File: config.mk
export PLATFORM = asap7
export DESIGN_NAME = image_downsample2_flat
export DESIGN_NICKNAME = d
export VERILOG_FILES = /design/src/rtl/image_downsample2_pkg.sv /design/src/rtl/image_downsample2_if.sv /design/src/rtl/image_downsample2_linebuf.sv /design/src/rtl/image_downsample2.sv /design/src/flat_wrapper.sv
export SDC_FILE = /design/constraint.sdc
export NUM_CORES = 1
export LEC_CHECK = 0
export BUFFER_PORTS_ARGS = -buffer_cell BUFx2_ASAP7_75t_R
export CAP_MARGIN = 15
export CORE_ASPECT_RATIO = 1.4
export CORE_UTILIZATION = 52
export CORNER = BC
export CTS_BUF_LIST = BUFx4_ASAP7_75t_R BUFx8_ASAP7_75t_R
export DETAILED_ROUTE_END_ITERATION = 12
export MAX_ROUTING_LAYER = M5
export PLACE_DENSITY = 0.79
export SETUP_SLACK_MARGIN = 40.0
export SYNTH_ARGS = -nofsm -noshare
export SYNTH_HDL_FRONTEND = slang
export SYNTH_SLANG_ARGS = --single-unit
File: constraint.sdc
# times in ps, capacitances in fF
create_clock -name clk_in -period 200 [get_ports clk_in]
set_input_delay 10 -clock clk_in [delete_from_list [all_inputs] [get_ports clk_in]]
set_output_delay 10 -clock clk_in [all_outputs]
set_load 2 [all_outputs]
File: src/rtl/image_downsample2_pkg.sv
`default_nettype none
// ============================================================================
// Module   : sift_img_pkg
// Purpose  : Shared types and helpers for the 2x image downsampler.
//            - ds_mode_t  : per-frame reduction mode (decimate / 2x2 average)
//            - ds_state_t : frame-activity state
//            - ds_addr_width() : output address width for a given input size
// Revision : 1.0 - initial release
// ============================================================================
package sift_img_pkg;

  typedef enum logic [0:0] {
    DS_DECIMATE = 1'b0,
    DS_AVERAGE  = 1'b1
  } ds_mode_t;

  typedef enum logic [0:0] {
    DS_IDLE   = 1'b0,
    DS_ACTIVE = 1'b1
  } ds_state_t;

  // Width needed to address a half-resolution image. Never returns zero so a
  // 2x2 input still yields a legal one-bit address bus.
  function automatic int ds_addr_width(input int in_width, input int in_height);
    int n;
    n = (in_width / 2) * (in_height / 2);
    return (n > 1) ? $clog2(n) : 1;
  endfunction

endpackage
`default_nettype wire

File: src/rtl/image_downsample2_if.sv
`default_nettype none
// ============================================================================
// Module   : image_downsample2_if
// Purpose  : Pixel stream bundle for image_downsample2.
// Ports    : data_in/data_x_in/data_y_in/data_valid_in/mode_in - input stream
//            data_out/data_addr_out/data_valid_out             - output stream
//            frame_done_out/error_out/busy_out                 - status
//            master : stream source / sink side (drives the *_in signals)
//            slave  : downsampler side (drives the *_out signals)
// Revision : 1.0 - initial release
// ============================================================================
interface image_downsample2_if #(
  parameter int BIT_DEPTH   = 8,
  parameter int COORD_WIDTH = 8,
  parameter int ADDR_WIDTH  = 12
);
  logic [BIT_DEPTH-1:0]   data_in;
  logic [COORD_WIDTH-1:0] data_x_in;
  logic [COORD_WIDTH-1:0] data_y_in;
  logic                   data_valid_in;
  logic                   mode_in;
  logic [BIT_DEPTH-1:0]   data_out;
  logic [ADDR_WIDTH-1:0]  data_addr_out;
  logic                   data_valid_out;
  logic                   frame_done_out;
  logic                   error_out;
  logic                   busy_out;

  modport master (
    output data_in, data_x_in, data_y_in, data_valid_in, mode_in,
    input  data_out, data_addr_out, data_valid_out, frame_done_out,
           error_out, busy_out
  );

  modport slave (
    input  data_in, data_x_in, data_y_in, data_valid_in, mode_in,
    output data_out, data_addr_out, data_valid_out, frame_done_out,
           error_out, busy_out
  );
endinterface
`default_nettype wire

File: src/rtl/image_downsample2_linebuf.sv
`default_nettype none
// ============================================================================
// Module   : ds_pair_linebuf
// Purpose  : Half-width line buffer holding horizontal pair sums of the
//            previous even row. One synchronous write port, one
//            combinational read port. Contents are not reset.
// Ports    : clk_i   - clock
//            we_i    - write enable
//            waddr_i - write entry index
//            wdata_i - pair sum to store
//            raddr_i - read entry index
//            rdata_o - stored pair sum (combinational)
// Revision : 1.0 - initial release
// ============================================================================
module ds_pair_linebuf #(
  parameter int DEPTH = 64,
  parameter int WIDTH = 9,
  parameter int AW    = (DEPTH > 1) ? $clog2(DEPTH) : 1
) (
  input  wire logic             clk_i,
  input  wire logic             we_i,
  input  wire logic [AW-1:0]    waddr_i,
  input  wire logic [WIDTH-1:0] wdata_i,
  input  wire logic [AW-1:0]    raddr_i,
  output logic      [WIDTH-1:0] rdata_o
);

  logic [WIDTH-1:0] mem_q [DEPTH];

  always_ff @(posedge clk_i) begin
    if (we_i) begin
      mem_q[waddr_i] <= wdata_i;
    end
  end

  assign rdata_o = mem_q[raddr_i];

endmodule
`default_nettype wire

File: src/rtl/image_downsample2.sv
`default_nettype none
// ============================================================================
// Module   : image_downsample2
// Purpose  : Reduces a raster-order pixel stream to half resolution, either by
//            keeping the top-left pixel of each 2x2 block or by rounding the
//            2x2 block average. Checks raster order (sticky error) and reports
//            frame activity.
// Config   : IMAGE_DOWNSAMPLE_AVG_EN - when defined, average mode and its line
//            buffer are built; otherwise mode_in is ignored (always decimate).
// Ports    : clk_in - clock
//            rst_in - synchronous active-high reset
//            bus    - image_downsample2_if.slave (pixel in, pixel out, status)
// Revision : 1.0 - initial release
// ============================================================================
module image_downsample2
  import sift_img_pkg::*;
#(
  parameter int BIT_DEPTH   = 8,
  parameter int IN_WIDTH    = 128,
  parameter int IN_HEIGHT   = 128,
  parameter int COORD_WIDTH = 8,
  parameter int ADDR_WIDTH  = ds_addr_width(IN_WIDTH, IN_HEIGHT)
) (
  input wire logic           clk_in,
  input wire logic           rst_in,
  image_downsample2_if.slave bus
);

  localparam logic [COORD_WIDTH-1:0] c_x_last = COORD_WIDTH'(IN_WIDTH - 1);
  localparam logic [COORD_WIDTH-1:0] c_y_last = COORD_WIDTH'(IN_HEIGHT - 1);
  localparam logic [COORD_WIDTH-1:0] c_x_pen  = COORD_WIDTH'(IN_WIDTH - 2);
  localparam logic [COORD_WIDTH-1:0] c_y_pen  = COORD_WIDTH'(IN_HEIGHT - 2);

  ds_state_t              state_q, state_d;
  ds_mode_t               mode_q;
  logic [COORD_WIDTH-1:0] ex_q, ex_d;
  logic [COORD_WIDTH-1:0] ey_q, ey_d;
  logic                   error_q;
  logic                   valid_q, valid_d;
  logic                   done_q, done_d;
  logic [BIT_DEPTH-1:0]   data_q, data_d;
  logic [ADDR_WIDTH-1:0]  addr_q;

  logic                   w_pix_origin;
  logic                   w_exp_origin;
  logic                   w_match;
  logic                   w_restart;
  logic                   w_accept;
  logic                   w_start;
  logic                   w_x_last;
  logic                   w_y_last;
  logic                   w_frame_end;
  logic                   w_err;
  ds_mode_t               w_mode_sel;
  ds_mode_t               w_mode_cur;
  logic [ADDR_WIDTH-1:0]  w_addr;
  logic                   w_busy;

  // --------------------------------------------------------------------------
  // Raster-order check and acceptance
  // --------------------------------------------------------------------------
  assign w_pix_origin = (bus.data_x_in == '0) && (bus.data_y_in == '0);
  assign w_exp_origin = (ex_q == '0) && (ey_q == '0);
  assign w_match      = bus.data_valid_in && (bus.data_x_in == ex_q) &&
                        (bus.data_y_in == ey_q);
  // A (0,0) pixel out of turn is taken as the start of a fresh frame.
  assign w_restart    = bus.data_valid_in && w_pix_origin && !w_exp_origin;
  assign w_accept     = w_match || w_restart;
  assign w_start      = w_accept && w_pix_origin;
  assign w_err        = bus.data_valid_in && !w_match;
  assign w_x_last     = (bus.data_x_in == c_x_last);
  assign w_y_last     = (bus.data_y_in == c_y_last);
  assign w_frame_end  = w_accept && w_x_last && w_y_last;

`ifdef IMAGE_DOWNSAMPLE_AVG_EN
  assign w_mode_sel = ds_mode_t'(bus.mode_in);
`else
  logic w_unused_mode;
  assign w_mode_sel    = DS_DECIMATE;
  assign w_unused_mode = bus.mode_in;
`endif

  // The frame's first pixel already obeys the mode being latched with it.
  assign w_mode_cur = w_start ? w_mode_sel : mode_q;

  // Accepted pixels always sit at (x, y) == the driven coordinates, so the
  // next expected position is derived from them (this also covers restarts).
  always_comb begin
    ex_d = ex_q;
    ey_d = ey_q;
    if (w_accept) begin
      if (w_x_last) begin
        ex_d = '0;
        ey_d = w_y_last ? '0 : bus.data_y_in + COORD_WIDTH'(1);
      end else begin
        ex_d = bus.data_x_in + COORD_WIDTH'(1);
        ey_d = bus.data_y_in;
      end
    end
  end

  assign w_addr = ADDR_WIDTH'(int'(bus.data_y_in >> 1) * (IN_WIDTH / 2) +
                              int'(bus.data_x_in >> 1));

  // --------------------------------------------------------------------------
  // Average path: pair sums of even rows are parked in the line buffer and
  // combined with the odd-row pair sum to form the 2x2 total.
  // --------------------------------------------------------------------------
`ifdef IMAGE_DOWNSAMPLE_AVG_EN
  localparam int c_lb_aw = (IN_WIDTH / 2 > 1) ? $clog2(IN_WIDTH / 2) : 1;

  logic [BIT_DEPTH-1:0] hold_q;
  logic [BIT_DEPTH:0]   w_pair;
  logic [BIT_DEPTH:0]   w_lb_rd;
  logic [BIT_DEPTH+1:0] w_total;
  logic [BIT_DEPTH-1:0] w_avg;
  logic                 w_lb_we;
  logic [c_lb_aw-1:0]   w_lb_idx;

  always_ff @(posedge clk_in) begin
    if (rst_in) begin
      hold_q <= '0;
    end else if (w_accept && !bus.data_x_in[0]) begin
      hold_q <= bus.data_in;
    end
  end

  assign w_pair   = {1'b0, hold_q} + {1'b0, bus.data_in};
  assign w_total  = {1'b0, w_pair} + {1'b0, w_lb_rd};
  // Max total is 4*(2^B-1); adding 2 stays below 2^(B+2), so no carry out.
  assign w_avg    = BIT_DEPTH'((w_total + (BIT_DEPTH + 2)'(2)) >> 2);
  assign w_lb_idx = c_lb_aw'(bus.data_x_in >> 1);
  assign w_lb_we  = w_accept && bus.data_x_in[0] && !bus.data_y_in[0] &&
                    (w_mode_cur == DS_AVERAGE);

  ds_pair_linebuf #(
    .DEPTH (IN_WIDTH / 2),
    .WIDTH (BIT_DEPTH + 1),
    .AW    (c_lb_aw)
  ) u_linebuf (
    .clk_i   (clk_in),
    .we_i    (w_lb_we),
    .waddr_i (w_lb_idx),
    .wdata_i (w_pair),
    .raddr_i (w_lb_idx),
    .rdata_o (w_lb_rd)
  );
`endif

  // --------------------------------------------------------------------------
  // Output selection
  // --------------------------------------------------------------------------
  always_comb begin
    valid_d = 1'b0;
    done_d  = 1'b0;
    data_d  = bus.data_in;
    if (w_mode_cur == DS_DECIMATE) begin
      valid_d = w_accept && !bus.data_x_in[0] && !bus.data_y_in[0];
      done_d  = valid_d && (bus.data_x_in == c_x_pen) &&
                (bus.data_y_in == c_y_pen);
    end
`ifdef IMAGE_DOWNSAMPLE_AVG_EN
    else begin
      valid_d = w_accept && bus.data_x_in[0] && bus.data_y_in[0];
      done_d  = w_frame_end;
      data_d  = w_avg;
    end
`endif
  end

  always_ff @(posedge clk_in) begin
    if (rst_in) begin
      mode_q  <= DS_DECIMATE;
      ex_q    <= '0;
      ey_q    <= '0;
      error_q <= 1'b0;
      valid_q <= 1'b0;
      done_q  <= 1'b0;
      data_q  <= '0;
      addr_q  <= '0;
    end else begin
      if (w_start) begin
        mode_q <= w_mode_sel;
      end
      ex_q    <= ex_d;
      ey_q    <= ey_d;
      error_q <= error_q | w_err;
      valid_q <= valid_d;
      done_q  <= done_d;
      if (valid_d) begin
        data_q <= data_d;
        addr_q <= w_addr;
      end
    end
  end

  // --------------------------------------------------------------------------
  // Frame activity FSM
  // --------------------------------------------------------------------------
  always_ff @(posedge clk_in) begin
    if (rst_in) begin
      state_q <= DS_IDLE;
    end else begin
      state_q <= state_d;
    end
  end

  always_comb begin
    state_d = state_q;
    if (w_start) begin
      state_d = DS_ACTIVE;
    end else if ((state_q == DS_ACTIVE) && w_frame_end) begin
      state_d = DS_IDLE;
    end
  end

  // In average mode the FSM is already idle while the last output is shown;
  // the frame-done pulse keeps busy asserted through that cycle.
  always_comb begin
    w_busy = 1'b0;
    if ((state_q == DS_ACTIVE) || done_q) begin
      w_busy = 1'b1;
    end
  end

  assign bus.data_out       = data_q;
  assign bus.data_addr_out  = addr_q;
  assign bus.data_valid_out = valid_q;
  assign bus.frame_done_out = done_q;
  assign bus.error_out      = error_q;
  assign bus.busy_out       = w_busy;

endmodule
`default_nettype wire

File: src/flat_wrapper.sv
// flat-port wrapper written by rule: the top's interface ports become plain ports
module image_downsample2_flat import sift_img_pkg::*;
#(
  parameter int BIT_DEPTH   = 8,
  parameter int IN_WIDTH    = 128,
  parameter int IN_HEIGHT   = 128,
  parameter int COORD_WIDTH = 8,
  parameter int ADDR_WIDTH  = ds_addr_width(IN_WIDTH, IN_HEIGHT)
)
  (clk_in, rst_in, bus_data_in, bus_data_x_in, bus_data_y_in, bus_data_valid_in, bus_mode_in, bus_data_out, bus_data_addr_out, bus_data_valid_out, bus_frame_done_out, bus_error_out, bus_busy_out);
  image_downsample2_if #(.BIT_DEPTH(BIT_DEPTH), .COORD_WIDTH(COORD_WIDTH), .ADDR_WIDTH(ADDR_WIDTH)) bus_i ();
  input wire logic clk_in;
  input wire logic rst_in;
  input wire logic [$bits(bus_i.data_in)-1:0] bus_data_in;
  input wire logic [$bits(bus_i.data_x_in)-1:0] bus_data_x_in;
  input wire logic [$bits(bus_i.data_y_in)-1:0] bus_data_y_in;
  input wire logic [$bits(bus_i.data_valid_in)-1:0] bus_data_valid_in;
  input wire logic [$bits(bus_i.mode_in)-1:0] bus_mode_in;
  output wire logic [$bits(bus_i.data_out)-1:0] bus_data_out;
  output wire logic [$bits(bus_i.data_addr_out)-1:0] bus_data_addr_out;
  output wire logic [$bits(bus_i.data_valid_out)-1:0] bus_data_valid_out;
  output wire logic [$bits(bus_i.frame_done_out)-1:0] bus_frame_done_out;
  output wire logic [$bits(bus_i.error_out)-1:0] bus_error_out;
  output wire logic [$bits(bus_i.busy_out)-1:0] bus_busy_out;
  assign bus_i.data_in = bus_data_in;
  assign bus_i.data_x_in = bus_data_x_in;
  assign bus_i.data_y_in = bus_data_y_in;
  assign bus_i.data_valid_in = bus_data_valid_in;
  assign bus_i.mode_in = bus_mode_in;
  assign bus_data_out = bus_i.data_out;
  assign bus_data_addr_out = bus_i.data_addr_out;
  assign bus_data_valid_out = bus_i.data_valid_out;
  assign bus_frame_done_out = bus_i.frame_done_out;
  assign bus_error_out = bus_i.error_out;
  assign bus_busy_out = bus_i.busy_out;
  image_downsample2 #(.BIT_DEPTH(BIT_DEPTH), .IN_WIDTH(IN_WIDTH), .IN_HEIGHT(IN_HEIGHT), .COORD_WIDTH(COORD_WIDTH), .ADDR_WIDTH(ADDR_WIDTH)) u_core (.clk_in(clk_in), .rst_in(rst_in), .bus(bus_i));
endmodule
==> impl_metrics.tcl, run 1 <==
set metrics [dict create \
    rsz0062_at_grt "yes" \
    insertion_delay_ps 43 \
    synthesis.area_sq_um 35.1 \
    grt_use_m2_pct 19.1 \
    hold_violations 0 \
    overflow 0 \
    grt_pass1_vias 2760 \
    seq_power_share_pct 51.5 \
    drv_cap 0 \
    tightest_slew_ps 119 \
    vias 2840 \
    final_common_cell "BUFx2" \
    drive_gt1_share_pct 53.8 \
    reg2regPathDepth 8 \
    grt_max_degree 29 \
    regArea_sq_um 12.0 \
    post-route-period-util_pct 108 \
    cp.required_ps 242 \
    crit_start "u_core.ex_q[3]" \
    clockBufferDepth 2 \
    slew_headroom_pct 62.9 \
    setup_violations 35 \
    switching_share_pct 25.7 \
    syn_nets 293 \
    p_per_area_nw_per_um2 12800 \
    synth_cells 265 \
    fin_nets 404 \
    fmax_mhz 4640 \
    htreeDepth 2 \
    outcome "complete, but fails checks" \
    r2r_setup_slack_ps -16 \
    switchingPower_mw 0.154 \
    skew_ps 2.76 \
    drc 0 \
    rows 35 \
    wl_per_cell_microns 1.72 \
    grt_use_m4_pct 2.57 \
    drt_first_iter_violations 56 \
    mostFrequentLayoutCells "66 x BUFx2, 51 x BUFx3, 45 x INVx1" \
    share_comb_of_total_power_pct 15.3 \
    p_int_mw 0.444 \
    cts-root-buf "BUFx4" \
    violations "negative setup slack" \
    dp_slack_ps -12.4 \
    p_total_mw 0.598 \
    syn_to_final_growth_pct 32.6 \
    gp_congestion 0.564 \
    min_path_cells 4 \
    grt_pass1_wl_microns 1220 \
    synth_cell_types 33 \
    grt_usage_pct 11.9 \
    core-area_sq_um 65.3 \
    dieArea_sq_um 105 \
    use_m3_pct 20.0 \
    setup_ws_ps -15.7 \
    ant_nets 0 \
    power.share.clock_pct 33.3 \
    hold_path_end "u_core.bus.data_addr_out[4]" \
    start_util_pct 53.8 \
    ys_ff_latch 41 \
    io_buffers 50 \
    n_fill_cell 305 \
    hp-class "in -> reg" \
    cts_made_buffers 5 \
    yosys_warnings 1 \
    busiest_layer "M3" \
    clk_pin_slew_worst_paths_ps 20 \
    multi_input_area_sq_um 19.7 \
    ys_seq_area_share_pct 34.1 \
    worst_r2r_startpoint "u_core.ex_q[3]" \
    die_w_microns 8.94 \
    ir_worst_vdd_mv 4.76 \
    routed_wirelength_microns 767 \
    crit_type "reg -> reg" \
    end_kind "flip-flop" \
    pin_count 52 \
    arrival_ps 258 \
    r2r_end "u_core.state_q" \
    min-delay-start "bus_data_x_in[5]" \
    stdcell_area_sq_um 46.6 \
    drv_slew 0 \
    placed_cell_area_sq_um 43.3 \
    viasPerCell 6.35 \
    dpl.hpwl_microns 571 \
    clock_sinks 41 \
    cp-start-kind "flip-flop" \
    p_leak_nw 32.8 \
    cts_tree "done" \
    syn_area_per_cell_sq_um 0.132 \
    n_antenna_cell 0 \
    worstPathMaxFanout 7 \
    period_needed_ps 216 \
    die_h_microns 11.7 \
    dr.pass1.iters 3 \
]
==> how the worst max path moves through the flow <==
stage | to | slack [ps] | cells after the start
final | u_core.state_q | -16 | 8
after global routing | u_core.bus.data_addr_out[3] | -18 | 7
after CTS | u_core.bus.data_addr_out[4] | -10 | 8
after detailed placement | u_core.bus.data_addr_out[11] | -12 | 7
after global placement | u_core.bus.data_addr_out[11] | -10 | 7
after floorplan | u_core.bus.data_addr_out[11] | -5 | 7
==> worst max-delay path: stages, from the launching register on <==
cell      delay [ps]
DFFHQNx1          49
OA22x2            21
AND5x2            29
AND3x4            20
AOI22x1           15
BUFx3             20
BUFx6f            16
OR4x1             26
AND2x2            15
==> kinds of logic (layout without fill, tap and decap cells) <==
kind of cell / count (synthesis) / in the layout / share of synthesized area [%]
compound gates: 50 / 50 / 19.9
simple gates: 85 / 85 / 24.0
buf+inv: 64 / 176 / 10.5
flops: 41 / 41 / 34.1
xor+xnor: 25 / 25 / 11.5
==> synth_stat cells (all sizes together) <==
master	count	area share [%]
INV	46	5.8
NOR3	1	0.46
AOI22	3	1.2
DFFHQN	41	34
OA21	2	0.58
OR4	4	1.2
AO22	1	0.37
AND4	12	3.5
BUF	18	4.8
OR2	3	0.75
AOI211	1	0.50
AO21	2	0.50
AND3	11	3.1
OR3	11	2.7
AOI21	3	1.0
AOI221	11	6.4
OA211	24	8.0
OA222	1	0.50
AND5	7	3.3
NAND2	23	5.7
OA22	2	0.83
AND2	9	2.2
XOR2	16	7.4
NOR2	4	1.0
XNOR2	9	4.1
==> metrics by stage <==
stage	hold WS (ps)	util [%]	setup TNS (ps)	instances
floorplan	6.68	-	-48.3	265
global placement	27.3	66.2	-224	413
detailed placement	27.8	66.2	-331	413
CTS	1.01	70.2	-219	442
global route	1.49	71.3	-506	447
finish	0.889	71.3	-339	447
==> flip-flops by register name (all words and copies together) (netlist names) <==
| register | cells |
|---|---|
| u_core.state_q | 1 |
| u_core.ey_q | 8 |
| u_core.bus.data_out | 8 |
| u_core.bus.data_addr_out | 12 |
| u_core.bus.error_out | 1 |
| u_core.bus.frame_done_out | 1 |
| u_core.ex_q | 8 |
| u_core.bus.data_valid_out | 1 |
| u_core.mode_q | 1 |
==> cell type report <==
| type | count | area share [%] |
|---|---|---|
| Inverter | 46 | 4.35 |
| Sequential cell | 41 | 25.7 |
| Multi-Input combinational cell | 160 | 42.3 |
| Clock inverter | 2 | 0.345 |
| Tap cell | 70 | 4.38 |
| Timing Repair Buffer | 122 | 21.5 |
| Clock buffer | 6 | 1.47 |
==> power by group through the flow <==
stage	logic (mW)	clock network (mW)	registers (mW)
floorplan	0.0540	0	0.320
global placement	0.0836	0	0.320
detailed placement	0.0842	0	0.320
CTS	0.0908	0.199	0.308
global route	0.0943	0.208	0.308
finish	0.0912	0.199	0.308
==> metal layers <==
layer	wire length, microns	vias to the layer above
M1	-	1131
M2	265	1495
M3	398	182
M4	75	32
M5	26	0
M6	0	0
M7	0	-
==> timing repair <==
item                       4_1_cts  5_1_grt
pin swaps                        2       11
hold buffers                    15        0
resized for setup                5        6
hold endpoints to repair        14        0
setup endpoints to repair       39       39
cloned                           1        1
setup buffers                    5        4
(Power assumes the default switching activity.)
==> run 2: changes to the inputs <==
--- a/config.mk
+++ b/config.mk
@@ -13,8 +13,10 @@
 export CTS_BUF_LIST = BUFx4_ASAP7_75t_R BUFx8_ASAP7_75t_R
 export DETAILED_ROUTE_END_ITERATION = 12
 export MAX_ROUTING_LAYER = M5
-export PLACE_DENSITY = 0.79
+export PLACE_DENSITY = 0.78
 export SETUP_SLACK_MARGIN = 40.0
 export SYNTH_ARGS = -nofsm -noshare
 export SYNTH_HDL_FRONTEND = slang
+export SYNTH_HIERARCHICAL = 1
+export SYNTH_MINIMUM_KEEP_SIZE = 0
 export SYNTH_SLANG_ARGS = --single-unit
==> impl_metrics.tcl, run 2 <==
set metrics [dict create \
    wl_per_cell_microns 1.70 \
    rows 36 \
    regArea_sq_um 12.0 \
    mostFrequentLayoutCells "74 x BUFx2, 46 x BUFx3, 38 x DFFHQNx1" \
    start_util_pct 53.6 \
    cp.required_ps 236 \
    synth_fa_ha_area_share_pct 0 \
    synth_cell_types 31 \
    yosysTopAreaCellShare_pct 32.7 \
    n_fill_cell 347 \
    die_w_microns 9.09 \
    p_leak_nw 35.8 \
    violations "negative setup slack" \
    io_buffers 50 \
    dpl.hpwl_microns 596 \
    outcome "complete, but fails checks" \
    worstPathMaxFanout 10 \
    yosys_warnings 33 \
    n_antenna_cell 0 \
    clk_pin_slew_worst_paths_ps 19 \
    hp-class "in -> reg" \
    setup_violations 37 \
    clockBufferDepth 2 \
    ys_ff_latch 41 \
    final_common_cell "BUFx2" \
    skew_ps 2.21 \
    cp-start-kind "flip-flop" \
    setup_tns_ps -442 \
    fin_nets 418 \
    drv_cap 0 \
    synth.most_common_cell "DFFHQNx1" \
    drive_gt1_share_pct 57.5 \
    setup_ws_ps -15.1 \
    core-area_sq_um 68.2 \
    cts_made_buffers 5 \
    pin_count 52 \
    tightest_slew_ps 95.7 \
    end_kind "flip-flop" \
    grt_pass1_vias 2865 \
    arrival_ps 251 \
    fmax_mhz 4650 \
    synth_comb_area_leader "simple AND/OR/NAND/NOR gates" \
    synth-async-reset-ratio_pct 0 \
    vias 2880 \
    overflow 0 \
    syn_nets 306 \
    grt_max_degree 31 \
    post-route-period-util_pct 108 \
    fin_util_pct 70.5 \
    die_h_microns 11.9 \
    syn_to_final_growth_pct 31.6 \
    slew_headroom_pct 70.1 \
    hold_violations 0 \
    multi_input_area_sq_um 21.2 \
    dieArea_sq_um 108 \
    cts_tree "done" \
    dr.pass1.iters 3 \
    routed_wirelength_microns 789 \
    cts-root-buf "BUFx4" \
    yosysTopAreaCell "DFFHQNx1" \
    htreeDepth 2 \
    crit_type "reg -> reg" \
    period_needed_ps 215 \
    ir_worst_vdd_mv 3.41 \
    syn_area_per_cell_sq_um 0.132 \
    drc 0 \
    ant_nets 0 \
    clock_sinks 41 \
    synth_xor_area_share_pct 13.4 \
    synth_cells 278 \
    grt_usage_pct 12.4 \
    p_per_area_nw_per_um2 12700 \
    largest_reg_flops 12 \
    synth-simple-area-share_pct 22.0 \
    synth-compound-area-share_pct 21.7 \
    rsz0062_at_grt "yes" \
    ys_top_cells_by_area "DFFHQNx1 33%, OA211x2 12%, XOR2x2 8.3%, NAND2x1 6.2%, AO21x1 4.8%" \
    synthesis.area_sq_um 36.6 \
    grt_pass1_wl_microns 1280 \
    drv_slew 0 \
    insertion_delay_ps 43 \
    ys_seq_area_share_pct 32.7 \
    drt_first_iter_violations 75 \
    p_total_mw 0.610 \
    synth_common_cells "41 x DFFHQNx1, 37 x OA211x2, 33 x INVx1" \
    gp_congestion 0.593 \
    finalHoldWorstSlack_ps 5.85 \
    viasPerCell 6.22 \
    ys.flop_type "DFFHQNx1" \
]
run 2: cell families (layout without fill, tap and decap cells):
logic type                after synthesis  in the layout
and+or+nand+nor                        80             81
buffers and inverters                  56            168
DFF                                    41             41
AOI/OAI and AO/OA                      71             71
xor gates and xnor gates               30             30
run 2: critical path: stages (launching register included):
cell and delay, ps:
DFFHQNx2 50, XOR2x1 20, AND5x2 31, AND3x1 18
AO33x2 33, BUFx6f 19, AO21x1 14, OA211x2 19
run 2: per-layer routing:
metal  share of wire (%)  wire, microns  GRT usage, %  vias to the layer above
M1                     -              -             -                     1184
M2                    33            263          18.7                     1519
M3                    53            421          21.5                      142
M4                   9.0             71          2.37                       35
M5                   4.2             33          3.40                        0
M6                     0              0             -                        0
M7                     0              0             -                        -
run 2: where the power goes:
| group | total (mW) | switching, mW | leakage (nW) | internal [mW] |
|---|---|---|---|---|
| clock network | 0.198 | 0.109 | 0.647 | 0.0883 |
| logic | 0.105 | 0.0474 | 28.3 | 0.0573 |
| registers | 0.308 | 0.000430 | 6.90 | 0.308 |
run 2: area by class of cell:
type | count | share of cell area (%)
tap | 72 | 4.36
timing repair buffer | 127 | 21.9
clock buffer | 6 | 1.42
clock inverter | 2 | 0.333
inverter | 33 | 3.00
multi-input combinational | 182 | 44.0
sequential | 41 | 24.9
run 2: timing repair:
item | CTS | global route
pin swaps | 13 | 6
gates resized for setup | 8 | 2
hold buffers | 23 | 1
endpoints found under the hold margin | 13 | 1
gates cloned | 2 | 0
setup endpoints to repair | 39 | 39
setup buffers | 3 | 0
run 2: final timing paths:
check	from	end	slack [ps]	cells after the start
max	u_core/ex_q[6]	u_core/bus.data_addr_out[8]	-15	7
min	bus_data_x_in[1]	u_core/bus.data_addr_out[0]	6	3
max reg2reg	u_core/ex_q[6]	u_core/bus.data_addr_out[8]	-15	7
min reg2reg	u_core/bus.error_out	u_core/bus.error_out	37	1
run 2: per-stage QoR:
step	worst slack (ps)	instance area [sq um]	std cells
floorplan	-13.5	36.7	278
global placement	-16.3	44.5	426
detailed placement	-18.6	44.5	426
CTS	-13.2	48.0	462
global route	-19.5	48.1	463
finish	-15.1	48.1	463
==> run 3: changes to the inputs <==
--- a/config.mk
+++ b/config.mk
@@ -13,7 +13,7 @@
 export CTS_BUF_LIST = BUFx4_ASAP7_75t_R BUFx8_ASAP7_75t_R
 export DETAILED_ROUTE_END_ITERATION = 12
 export MAX_ROUTING_LAYER = M5
-export PLACE_DENSITY = 0.78
+export PLACE_DENSITY = 0.91
 export SETUP_SLACK_MARGIN = 40.0
 export SYNTH_ARGS = -nofsm -noshare
 export SYNTH_HDL_FRONTEND = slang
==> impl_metrics.tcl, run 3 (same netlist as run 2, synthesis figures left out) <==
set metrics [dict create \
    drv_cap 0 \
    rows 36 \
    cts_made_buffers 5 \
    grt_pass1_wl_microns 1320 \
    drive_gt1_share_pct 56.2 \
    hold_violations 0 \
    skew_ps 2.46 \
    overflow 0 \
    final_common_cell "BUFx2" \
    rsz0062_at_grt "yes" \
    vias 2988 \
    end_kind "flip-flop" \
    multi_input_area_sq_um 21.1 \
    cts_tree "done" \
    fin_nets 417 \
    grt_pass1_vias 2857 \
    syn_to_final_growth_pct 30.6 \
    worstPathMaxFanout 9 \
    mostFrequentLayoutCells "75 x BUFx2, 41 x BUFx3, 39 x DFFHQNx1" \
    drv_slew 0 \
    largest_reg_flops 12 \
    gp_congestion 0.581 \
    arrival_ps 253 \
    p_total_mw 0.593 \
    start_util_pct 53.6 \
    cp.required_ps 236 \
    period_needed_ps 217 \
    drt_first_iter_violations 66 \
    dr.pass1.iters 3 \
    grt_usage_pct 12.8 \
    clockBufferDepth 2 \
    insertion_delay_ps 43 \
    fin_util_pct 70.0 \
    die_w_microns 9.09 \
    r2r_setup_slack_ps -17 \
    n_antenna_cell 0 \
    setup_violations 37 \
    drc 0 \
    pin_count 52 \
    wl_per_cell_microns 1.79 \
    finalHoldWorstSlack_ps 1.23 \
    p_leak_nw 35.4 \
    ant_nets 0 \
    regArea_sq_um 12.0 \
    die_h_microns 11.9 \
    dpl.hpwl_microns 616 \
    clock_sinks 41 \
    outcome "complete, but fails checks" \
    clk_pin_slew_worst_paths_ps 19 \
    cts-root-buf "BUFx4" \
    fmax_mhz 4600 \
    tightest_slew_ps 86.5 \
    htreeDepth 2 \
    setup_ws_ps -17.2 \
    p_per_area_nw_per_um2 12400 \
    post-route-period-util_pct 109 \
    core-area_sq_um 68.2 \
    dieArea_sq_um 108 \
    ir_worst_vdd_mv 3.38 \
    grt_max_degree 25 \
    routed_wirelength_microns 825 \
    crit_type "reg -> reg" \
    viasPerCell 6.47 \
    cp-start-kind "flip-flop" \
    hp-class "in -> reg" \
    slew_headroom_pct 73.0 \
    io_buffers 50 \
    violations "negative setup slack" \
    n_fill_cell 336 \
    setup_tns_ps -557 \
]
run 3: path summary, 6_finish.rpt:
kind                                      startpoint  cells after the start                     endpoint
worst max-delay path                  u_core/ey_q[5]                      7  u_core/bus.data_addr_out[3]
worst min-delay path                bus_data_x_in[0]                      3               u_core/ex_q[0]
worst max register to register        u_core/ey_q[5]                      7  u_core/bus.data_addr_out[3]
worst min register to register  u_core/bus.error_out                      1         u_core/bus.error_out
run 3: timing repair:
item	in CTS	in global routing
hold buffers	24	1
pin swaps	12	4
resized for setup	4	4
endpoints found under the setup margin	39	39
hold endpoints to repair	14	1
setup buffers	4	1
gates cloned	3	2
run 3: cell type report:
cell class              instances  area share, %
multi-input cells             183           44.3
flip-flops and latches         41           25.1
clock buffers                   6           1.28
inverters                      33           3.02
clock inverters                 2          0.244
repair buffers                125           21.7
well taps                      72           4.40
run 3: routing by layer:
metal	global-route usage [%]	share of wire, %	wire length, microns
M7	-	0	0
M6	-	0	0
M5	3.24	3.8	31
M4	2.13	9.0	74
M3	22.6	54	449
M2	19.0	32	268
run 3: worst max-delay path, cell delays in order, from the launching register on:
cell,delay [ps]
DFFHQNx1,46
XOR2x2,29
AND4x2,28
AND3x1,19
AO33x2,34
BUFx6f,19
AND3x1,18
OA21x2,15
run 3: per-stage QoR:
| step | cells | area (sq um) | setup WS [ps] |
|---|---|---|---|
| 3_5_place_dp | 419 | 44.0 | -17.7 |
| 3_3_place_gp | 419 | 44.0 | -18.0 |
| 5_1_grt | 462 | 47.8 | -20.7 |
| 4_1_cts | 458 | 47.4 | -13.8 |
| 6_report | 462 | 47.8 | -17.2 |
| 2_1_floorplan | 278 | 36.7 | -13.5 |
run 3: where the power goes:
part	leakage (nW)	total, mW	internal (mW)	switching [mW]
Clock	0.522	0.181	0.0752	0.106
Combinational	28.0	0.103	0.0554	0.0479
Sequential	6.85	0.308	0.308	0.000425
